$ cat src/rtl/seven_seg_mux_driver.sv
`timescale 1ns / 1ps
`default_nettype none
// seven_seg_mux_driver: scanned common-anode 7-segment driver with guard blanking and
// frame-synchronous double buffering. Rev 1.0. Optional macro SEVEN_SEG_LZB_EN: leading-zero blanking.
module seven_seg_mux_driver #(
  parameter int NUM_DIGITS   = 3,
  parameter int REFRESH_DIV  = 50000,
  parameter int BLANK_CYCLES = 4
) (
  input  logic                    i_clk,
  input  logic                    i_rst_n,
  input  logic [4*NUM_DIGITS-1:0] i_value,
  input  logic [NUM_DIGITS-1:0]   i_dp,
  input  logic                    i_load,
  input  logic                    i_blank,
  output logic [7:0]              o_seven_seg,
  output logic [NUM_DIGITS-1:0]   o_digit_en_n,
  output logic                    o_frame_done
);

  localparam int SLOT_W = (REFRESH_DIV > 1) ? $clog2(REFRESH_DIV) : 1;
  localparam int IDX_W  = (NUM_DIGITS > 1) ? $clog2(NUM_DIGITS) : 1;
  localparam int VAL_W  = 4 * NUM_DIGITS;

  localparam logic [SLOT_W-1:0]     SLOT_LAST  = SLOT_W'(REFRESH_DIV - 1);
  localparam logic [SLOT_W-1:0]     SLOT_GUARD = SLOT_W'(BLANK_CYCLES);
  localparam logic [IDX_W-1:0]      IDX_LAST   = IDX_W'(NUM_DIGITS - 1);
  localparam logic [NUM_DIGITS-1:0] DIGIT0     = NUM_DIGITS'(1);

  logic [SLOT_W-1:0]     slot_cnt_q, slot_cnt_d;
  logic [IDX_W-1:0]      idx_q, idx_d;
  logic [VAL_W-1:0]      shadow_val_q, shadow_val_d;
  logic [NUM_DIGITS-1:0] shadow_dp_q, shadow_dp_d;
  logic [VAL_W-1:0]      active_val_q, active_val_d;
  logic [NUM_DIGITS-1:0] active_dp_q, active_dp_d;
  logic [7:0]            seg_q, seg_d;
  logic [NUM_DIGITS-1:0] en_n_q, en_n_d;
  logic                  frame_done_q, frame_done_d;

  logic                  slot_end;
  logic                  frame_end;
  logic [3:0]            nibble;
  logic                  digit_dp;
  logic                  digit_lz;

  function automatic logic [7:0] decode_hex(input logic [3:0] n);
    logic [7:0] s;
    case (n)
      4'h0:    s = 8'h03;
      4'h1:    s = 8'h9F;
      4'h2:    s = 8'h25;
      4'h3:    s = 8'h0D;
      4'h4:    s = 8'h99;
      4'h5:    s = 8'h49;
      4'h6:    s = 8'h41;
      4'h7:    s = 8'h1F;
      4'h8:    s = 8'h01;
      4'h9:    s = 8'h19;
      4'hA:    s = 8'h11;
      4'hB:    s = 8'hC1;
      4'hC:    s = 8'h63;
      4'hD:    s = 8'h85;
      4'hE:    s = 8'h61;
      default: s = 8'h71;
    endcase
    return s;
  endfunction

  // Scan position and double-buffered data registers.
  always_comb begin
    slot_end   = (slot_cnt_q == SLOT_LAST);
    frame_end  = slot_end && (idx_q == IDX_LAST);
    slot_cnt_d = slot_end ? '0 : slot_cnt_q + 1'b1;
    idx_d      = idx_q;
    if (slot_end) begin
      idx_d = (idx_q == IDX_LAST) ? '0 : idx_q + 1'b1;
    end

    shadow_val_d = i_load ? i_value : shadow_val_q;
    shadow_dp_d  = i_load ? i_dp : shadow_dp_q;

    // A load on the boundary edge reaches active directly through shadow_*_d.
    active_val_d = active_val_q;
    active_dp_d  = active_dp_q;
    if (frame_end) begin
      active_val_d = shadow_val_d;
      active_dp_d  = shadow_dp_d;
    end

    frame_done_d = frame_end;
  end

`ifdef SEVEN_SEG_LZB_EN
  logic [NUM_DIGITS-1:0] lz_mask;
  logic                  lz_seen;

  always_comb begin
    lz_mask = '0;
    lz_seen = 1'b0;
    for (int k = NUM_DIGITS - 1; k > 0; k--) begin
      lz_seen    = lz_seen | (active_val_d[4*k +: 4] != 4'h0);
      lz_mask[k] = ~lz_seen;
    end
  end

  assign digit_lz = lz_mask[idx_d];
`else
  assign digit_lz = 1'b0;
`endif

  // Outputs are decoded from next-state scan position so the registers line up with it.
  always_comb begin
    nibble   = active_val_d[{idx_d, 2'b00} +: 4];
    digit_dp = active_dp_d[idx_d];
    seg_d    = 8'hFF;
    en_n_d   = '1;
    if (!i_blank && (slot_cnt_d >= SLOT_GUARD)) begin
      en_n_d = ~(DIGIT0 << idx_d);
      seg_d  = digit_lz ? 8'hFF : decode_hex(nibble);
      if (digit_dp) begin
        seg_d[0] = 1'b0;
      end
    end
  end

  always_ff @(posedge i_clk) begin
    if (!i_rst_n) begin
      slot_cnt_q   <= '0;
      idx_q        <= '0;
      shadow_val_q <= '0;
      shadow_dp_q  <= '0;
      active_val_q <= '0;
      active_dp_q  <= '0;
      seg_q        <= 8'hFF;
      en_n_q       <= '1;
      frame_done_q <= 1'b0;
    end else begin
      slot_cnt_q   <= slot_cnt_d;
      idx_q        <= idx_d;
      shadow_val_q <= shadow_val_d;
      shadow_dp_q  <= shadow_dp_d;
      active_val_q <= active_val_d;
      active_dp_q  <= active_dp_d;
      seg_q        <= seg_d;
      en_n_q       <= en_n_d;
      frame_done_q <= frame_done_d;
    end
  end

  assign o_seven_seg  = seg_q;
  assign o_digit_en_n = en_n_q;
  assign o_frame_done = frame_done_q;

endmodule
`default_nettype wire
$ cat config.mk
export PLATFORM = ihp-sg13g2
export DESIGN_NAME = seven_seg_mux_driver
export DESIGN_NICKNAME = d
export VERILOG_FILES = /design/src/rtl/seven_seg_mux_driver.sv
export SDC_FILE = /design/constraint.sdc
export NUM_CORES = 1
export LEC_CHECK = 0
export BUFFER_PORTS_ARGS = -buffer_cell sg13g2_buf_4
export CAP_MARGIN = 20
export CORE_ASPECT_RATIO = 1.4
export CORE_MARGIN = 22
export CORE_UTILIZATION = 62
export CTS_CLUSTER_SIZE = 7
export DETAILED_ROUTE_END_ITERATION = 10
export GPL_TIMING_DRIVEN = 0
export PLACE_DENSITY = 0.85
export SYNTH_ARGS = -nofsm -noshare
export SYNTH_HDL_FRONTEND = slang
export SYNTH_SLANG_ARGS = --single-unit
$ cat constraint.sdc
create_clock -name i_clk -period 5.3 [get_ports i_clk]
set_clock_uncertainty 0.15 [all_clocks]
set_input_delay 0.265 -clock i_clk [delete_from_list [all_inputs] [get_ports i_clk]]
set_output_delay 0.265 -clock i_clk [all_outputs]
set_load 0.01 [all_outputs]
==> results.md, run 1 <==
- Result of the run: finished with violations
- Failing checks: fanout limit
- # placed instances: 427
- Critical Path End Type: register
- Crit Path Max Fanout: 8
- Minimum clock period after layout: 2453 ps
- Uppermost routed layer: Metal5
- Distinct cell type count of the synthesized netlist: 32
- Final Max Slew Viols: 0
- Maximum Capacitance Violations: 0
- DIE WIDTH: 126.4 um
- Worst reg2reg endpoint: o_seven_seg[7]
- Number of buffers added for setup after CTS: 0
- Fill count: 393
- Endpoints failing setup: 0
- Leading cell types by total area after synthesis: sg13g2_dfrbpq_1, sg13g2_mux2_1, sg13g2_and2_1
- Number of well taps: 0
- Clock Latency Late Sink: 330 ps
- Final setup TNS: 0 ps
- Area of the core: 0.009308 sq mm
- Hold Buf Count CTS: 1
- Number of instances in the synthesized netlist: 324
- Number of rows in the core area: 30
- Routed Metal4 length: 525 um
- Cell at the root of the clock tree: sg13g2_buf_4
- Final WS setup: 2847 ps
- Achievable clock frequency: 407.7 MHz
- Gate power share: 0.038
- Last element of the critical path: o_seven_seg[7]
- Worst Path Required: 5340 ps
- Number of max-fanout violations in the final report: 1
- Crit path from: slot_cnt_q[0]
- Switching component of the power: 0.0001486 W
- Antenna cells: 0
- Worst reg-to-reg setup slack: 2850 ps
- Final Hold Violating Endpoints: 0
- Area share of the largest cell type after synthesis: 0.4986
- Worst r2r src: slot_cnt_q[0]
- Most frequent cell after synthesis: sg13g2_dfrbpq_1
- Unrepaired setup endpoints after global routing: false
- Largest buffer count on any clock path: 2
- Number of vias in the routed layout: 2609
- Avg WL per Cell: 21.79 um
- Starting Density: 0.6333
- Clock net sink count: 60
- Portion of the post-synthesis area used by sequential elements: 0.4986
- Ratio of cells with drive above 1 in the final layout: 0.1225
- Post-route clock period utilization: 0.4628
- Final-layout worst hold slack: 64.74 ps
- Relative max-transition margin: 0.8553
- Vias in the first global route: 2556
- IR drop worst, VDD: 2673 uV
- Via count normalized by instance count: 5.811
- Wire length of the first global-routing pass: 16230 um
- Leak Pwr: 174.1 nW
- Post-route antenna net violation count: 0
- Kind of critical path: reg2reg
- Finished Layout Cells: 449
- Total GRT Usage: 0.07262
- Final-stage net count: 466
- Part of the power in the clock network: 0.353
- Fraction of power spent switching nets: 0.1471
- Number of synthesized register bits: 60
- Number of remaining DRC errors: 0
- Power Internal: 0.0008616 W
- TritonCTS clock tree: built
- Number of H-tree branching levels: 4
- PostCTS Resize Cnt: 0
- I/O pin count: 31
- DIE AREA: 0.02015 sq mm
- Number of port buffers: 28
- Arr. time, crit path: 2500 ps
- Weighted congestion reported at the end of routability-driven placement: 0.4787
- Total routed wirelength: 9782 um
- Yosys warnings: 1
- Metal2 routed wirelength after detailed routing: 5374 um
- Pin count of the biggest net entering global routing: 17
- Count of routing violations after the opening detailed-route iteration: 180
- Setup WS pre-CTS: 2884 ps
- Top cells by instance count after synthesis: sg13g2_dfrbpq_1, sg13g2_and2_1, sg13g2_mux2_1
- Mean Syn Cell Area: 18.19 sq um
- Min-Delay Path Class: in2reg
- Slew @ Worst Pin: 362.8 ps
- Most common flop cell mapped by yosys: sg13g2_dfrbpq_1
- Layout overhead on the synthesized area: 23.42%
- Metal3 routed wirelength: 3871 um
- Power density of the placed cells: 138.9 mW/mm^2
- Cts bufs inserted: 17
- Post-synth top area cell: sg13g2_dfrbpq_1
- Depth of the most critical reg-to-reg path: 11
- Sequential power share: 0.609
- Cell Area, Synth: 0.005895 sq mm
- Die height: 159.4 um
- Pre-antenna DRT Iters: 5
- Half-perimeter wire length after detailed placement: 7418 um
- Startpoint of the tightest hold check path: i_value[7]
- Register clock-pin slew on the reported worst setup and hold paths: 30 ps
- Startpoint type of the worst setup path: register
- Share of the core filled with cells: 0.7817
- Total gr overflow: 0
- Number of antenna violations at the first check in global routing: 0
registers in the layout (all words and copies together) (netlist names):
name,flops
active_dp_q,3
active_val_q,12
idx_q,2
o_digit_en_n,3
o_frame_done,1
o_seven_seg,8
shadow_dp_q,3
shadow_val_q,12
slot_cnt_q,16
power groups by stage:
stage,logic [W],registers [W],clock network (W)
4_1_cts,0.0000381,0.000615,0.000363
2_1_floorplan,0.0000222,0.000621,0
3_3_place_gp,0.0000351,0.000621,0
6_report,0.0000382,0.000616,0.000357
3_5_place_dp,0.0000372,0.000621,0
5_1_grt,0.0000432,0.000616,0.000381
metal layers:
metal | vias to the layer above | GRT usage
Metal5 | - | 0
Metal4 | 4 | 0.002518
Metal3 | 99 | 0.09993
Metal2 | 1145 | 0.1998
Metal1 | 1361 | -
cell usage in the layout (no fill, tap or decap), types with 3 or more instances in the layout:
master           netlist  layout
sg13g2_xor2_1          5       5
sg13g2_tiehi           1      60
sg13g2_nor3_1          8       8
sg13g2_nand3_1        10      10
sg13g2_nor2_1         10      10
sg13g2_nand2b_1        7       7
sg13g2_nand4_1         8       8
sg13g2_o21ai_1        13      13
sg13g2_and2_1         53      53
sg13g2_a21o_1          4       4
sg13g2_dfrbpq_1       60      60
sg13g2_nand2_1        28      28
sg13g2_a22oi_1         4       4
sg13g2_buf_4           1      30
sg13g2_buf_8           0      16
sg13g2_a21oi_1         3       3
sg13g2_mux2_1         43      43
sg13g2_inv_1           1       5
sg13g2_and3_1          4       4
sg13g2_or3_1           3       3
sg13g2_nor2b_1         8       8
sg13g2_xnor2_1        12      12
sg13g2_and4_1          6       6
sg13g2_nor4_1          5       5
sg13g2_buf_2           4       4
sg13g2_buf_1          12      28
sg13g2_or2_1           3       3
cell type report:
| class | count | area, sq um | share of cell area |
|---|---|---|---|
| Sequential cell | 60 | 2939 | 0.4040 |
| Multi-Input combinational cell | 245 | 2805 | 0.3855 |
| Buffer | 17 | 137.9 | 0.01895 |
| Clock inverter | 4 | 21.77 | 0.002993 |
| Inverter | 1 | 5.443 | 0.0007481 |
| Timing Repair Buffer | 45 | 538.9 | 0.07406 |
| Clock buffer | 17 | 391.9 | 0.05387 |
| Tie cell | 60 | 435.5 | 0.05985 |
worst min path at each step:
| stage | to | slack (ps) | cells after the start |
|---|---|---|---|
| floorplan | slot_cnt_q[0] | 130 | 1 |
| global placement | slot_cnt_q[0] | 150 | 1 |
| detailed placement | slot_cnt_q[0] | 170 | 1 |
| CTS | shadow_val_q[7] | 60 | 3 |
| global route | shadow_val_q[6] | 40 | 3 |
| finish | shadow_val_q[7] | 60 | 3 |
critical path: stages (launching register included):
cell and delay (ps):
sg13g2_dfrbpq_1 240, sg13g2_nand4_1 280, sg13g2_nor2_2 140, sg13g2_nand4_1 330
sg13g2_buf_4 180, sg13g2_buf_1 180, sg13g2_o21ai_1 70, sg13g2_and4_1 200
sg13g2_buf_2 110, sg13g2_buf_1 160, sg13g2_mux2_1 200, sg13g2_o21ai_1 80
through the flow:
stage	cell area, sq um	power [W]
after floorplan	6323	0.0006431
after global placement	6730	0.0006560
after detailed placement	6846	0.0006584
after CTS	7276	0.001016
after global routing	7276	0.001040
final	7276	0.001010
logic make-up after synthesis:
kind of cell,Yosys count,share of synthesized area
AO/OA/AOI/OAI,25,0.04307
XOR/XNOR,17,0.04186
buffers and inverters,18,0.02432
flip-flops,60,0.4986
multiplexers,46,0.1456
other,1,0.001231
AND/OR/NAND/NOR,157,0.2453
(Power assumes the default switching activity.)
==> run 2, diff against run 1 <==
--- a/config.mk
+++ b/config.mk
@@ -9,11 +9,11 @@
 export CAP_MARGIN = 20
 export CORE_ASPECT_RATIO = 1.4
 export CORE_MARGIN = 22
-export CORE_UTILIZATION = 62
+export CORE_UTILIZATION = 53
 export CTS_CLUSTER_SIZE = 7
 export DETAILED_ROUTE_END_ITERATION = 10
 export GPL_TIMING_DRIVEN = 0
-export PLACE_DENSITY = 0.85
+export PLACE_DENSITY = 0.77
 export SYNTH_ARGS = -nofsm -noshare
 export SYNTH_HDL_FRONTEND = slang
 export SYNTH_SLANG_ARGS = --single-unit
==> constraint.sdc (replaced) <==
create_clock -name i_clk -period 2.1 [get_ports i_clk]
set_clock_uncertainty 0.15 [all_clocks]
set_input_delay 0.105 -clock i_clk [delete_from_list [all_inputs] [get_ports i_clk]]
set_output_delay 0.105 -clock i_clk [all_outputs]
set_load 0.01 [all_outputs]
==> run 2 against run 1 <==
Net effect: the run still ends with fanout limit unresolved; via count is 0.96% lower; die area rose by 12%; non-clock buffer count rose by 21; worst setup slack got worse by 2800 ps; utilization shrank 6.9 points; worst hold slack improved by 18 ps; clock power grew to 2.5 times the previous value.
==> results.md, run 2 (synthesis results as in run 1) <==
- Result of the run: finished with violations
- Failing checks: fanout limit
- Commonest non-fill, non-tap cell in the layout: sg13g2_tiehi
- Number of max-fanout violations in the final report: 1
- Min-Delay Path Class: in2reg
- Worst reg-to-reg setup slack: 100 ps
- Final Hold Violating Endpoints: 0
- Avg WL per Cell: 21.41 um
- Number of flip-flops under the largest register name: 16
- Gate power share: 0.045
- Arr. time, crit path: 2070 ps
- Final instance area: 0.007660 sq mm
- Worst r2r src: slot_cnt_q[5]
- Largest incremental delay on the critical path: 230 ps
- Cells along the critical path: nand2b_2 > nor3_2 > and4_1 > buf_2 > buf_4 > nand3_1 > nand3_1 > buf_1 > buf_4 > nand2_1 > a21o_1 > a21o_1
- Cell at the root of the clock tree: sg13g2_buf_4
- Via count normalized by instance count: 5.498
- Number of well taps: 0
- Half-perimeter wire length after detailed placement: 7352 um
- Cts bufs inserted: 17
- Count of routing violations after the opening detailed-route iteration: 147
- Dominant delay contributor by cell family on the critical path: simple AND/OR/NAND/NOR gates
- Number of remaining DRC errors: 0
- Number of rows in the core area: 32
- Number of port buffers: 28
- Critical Path End Type: register
- Starting Density: 0.5488
- Clock net sink count: 60
- Number of antenna violations at the first check in global routing: 0
- Number of vias in the routed layout: 2584
- Wire length of the first global-routing pass: 16530 um
- Cell at the slowest stage of the critical path: sg13g2_dfrbpq_1
- Largest registers ranked by flip-flop count: slot_cnt_q: 16 flops, active_val_q: 12 flops, shadow_val_q: 12 flops
- Sequential power share: 0.604
- Last element of the critical path: o_seven_seg[2]
- TritonCTS clock tree: built
- Relative max-transition margin: 0.8798
- Worst reg2reg endpoint: o_seven_seg[2]
- Final-layout worst hold slack: 82.25 ps
- Depth of the most critical reg-to-reg path: 12
- Number of H-tree branching levels: 4
- Register clock-pin slew on the reported worst setup and hold paths: 30 ps
- Pre-antenna DRT Iters: 4
- Buffers and inverters on the worst path: 4
- Hold-critical path depth: 3
- Largest buffer count on any clock path: 2
- Fraction of power spent switching nets: 0.1481
- Worst Path Required: 2170 ps
- Leak Pwr: 244.2 nW
- Weighted congestion reported at the end of routability-driven placement: 0.4784
- Power Internal: 0.002192 W
- DIE AREA: 0.02247 sq mm
- Slew @ Worst Pin: 301.3 ps
- Total GRT Usage: 0.06633
- Commonest cells after routing, fill and taps aside: sg13g2_tiehi, sg13g2_dfrbpq_1, sg13g2_and2_1
- Total power: 0.002574 W
- Achievable clock frequency: 498.8 MHz
- Share of the core filled with cells: 0.7132
- IR drop worst, VDD: 2687 uV
- Area of the core: 0.01074 sq mm
- Final setup TNS: 0 ps
- Final-stage net count: 487
- Die height: 168.8 um
- Crit path from: slot_cnt_q[5]
- Clock Latency Late Sink: 330 ps
- Post-route clock period utilization: 0.9547
- Layout overhead on the synthesized area: 29.95%
- Switching component of the power: 0.0003812 W
- Power density of the placed cells: 336.0 mW/mm^2
- Crit Path Max Fanout: 8
- Startpoint type of the worst setup path: register
- I/O pin count: 31
- Post-DP Area: 0.006846 sq mm
- Part of the power in the clock network: 0.351
- Antenna cells: 0
- Pin count of the biggest net entering global routing: 17
- Ratio of cells with drive above 1 in the final layout: 0.1553
- Total routed wirelength: 10060 um
- Cell depth of the worst setup path: 12
- Register bank with the most flops: slot_cnt_q
- Endpoints failing setup: 0
- Vias in the first global route: 2661
- Maximum Capacitance Violations: 0
- Post-route antenna net violation count: 0
- Minimum clock period after layout: 2005 ps
- DIE WIDTH: 133.1 um
- Kind of critical path: reg2reg
- Final Max Slew Viols: 0
- Total gr overflow: 0
run 2: power by group through the flow:
stage / logic [W] / clock network, W / registers (W)
after detailed placement: 0.0000935 / 0 / 0.00157
after CTS: 0.000114 / 0.000919 / 0.00155
after global placement: 0.0000887 / 0 / 0.00157
after global routing: 0.000127 / 0.000970 / 0.00156
after floorplan: 0.0000560 / 0 / 0.00157
final: 0.000116 / 0.000903 / 0.00156
run 2: per-layer routing:
| layer | global-route usage | wire length [um] | up-vias |
|---|---|---|---|
| Metal5 | 0 | 0 | - |
| Metal4 | 0.003711 | 292 | 0 |
| Metal3 | 0.09564 | 3976 | 55 |
| Metal2 | 0.1761 | 5792 | 1127 |
| Metal1 | - | - | 1402 |
run 2: how the worst min path moves through the flow:
stage	start	end	slack, ps
final	i_load	shadow_val_q[3]	80
after global routing	i_load	shadow_val_q[3]	80
after CTS	i_load	shadow_val_q[3]	90
after detailed placement	slot_cnt_q[0]	slot_cnt_q[0]	160
after global placement	slot_cnt_q[0]	slot_cnt_q[0]	160
after floorplan	o_digit_en_n[0]	o_digit_en_n[0]	120
run 2: layout make-up:
class / count / area [sq um]
plain buffers: 17 / 137.9
clock buffers: 17 / 391.9
clock inverters: 4 / 21.77
fillers: 496 / 3081
inverters: 1 / 5.443
multi-input cells: 245 / 2859
flip-flops and latches: 60 / 2945
tie cells: 60 / 435.5
repair buffers: 66 / 863.7
run 2: worst reg2reg max path, stage by stage, from the launching register on:
cell and delay (ps):
sg13g2_dfrbpq_1 230, sg13g2_nand2b_2 170, sg13g2_nor3_2 130, sg13g2_and4_1 200
sg13g2_buf_2 100, sg13g2_buf_4 130, sg13g2_nand3_1 90, sg13g2_nand3_1 90
sg13g2_buf_1 120, sg13g2_buf_4 130, sg13g2_nand2_1 100, sg13g2_a21o_1 140
sg13g2_a21o_1 120
run 2: stage by stage:
step | worst slack (ps) | std cells
2_1_floorplan | 338.2 | 383
3_3_place_gp | -25.92 | 411
3_5_place_dp | -334.6 | 427
4_1_cts | 4.037 | 468
5_1_grt | -3.654 | 470
6_report | 95.09 | 470
run 2: repair_timing:
item,in CTS,in global routing
endpoints found under the setup margin,21,19
hold buffers,17,0
pin swaps,3,5
gates resized for setup,9,12
hold endpoints to repair,22,0
setup buffers,3,2
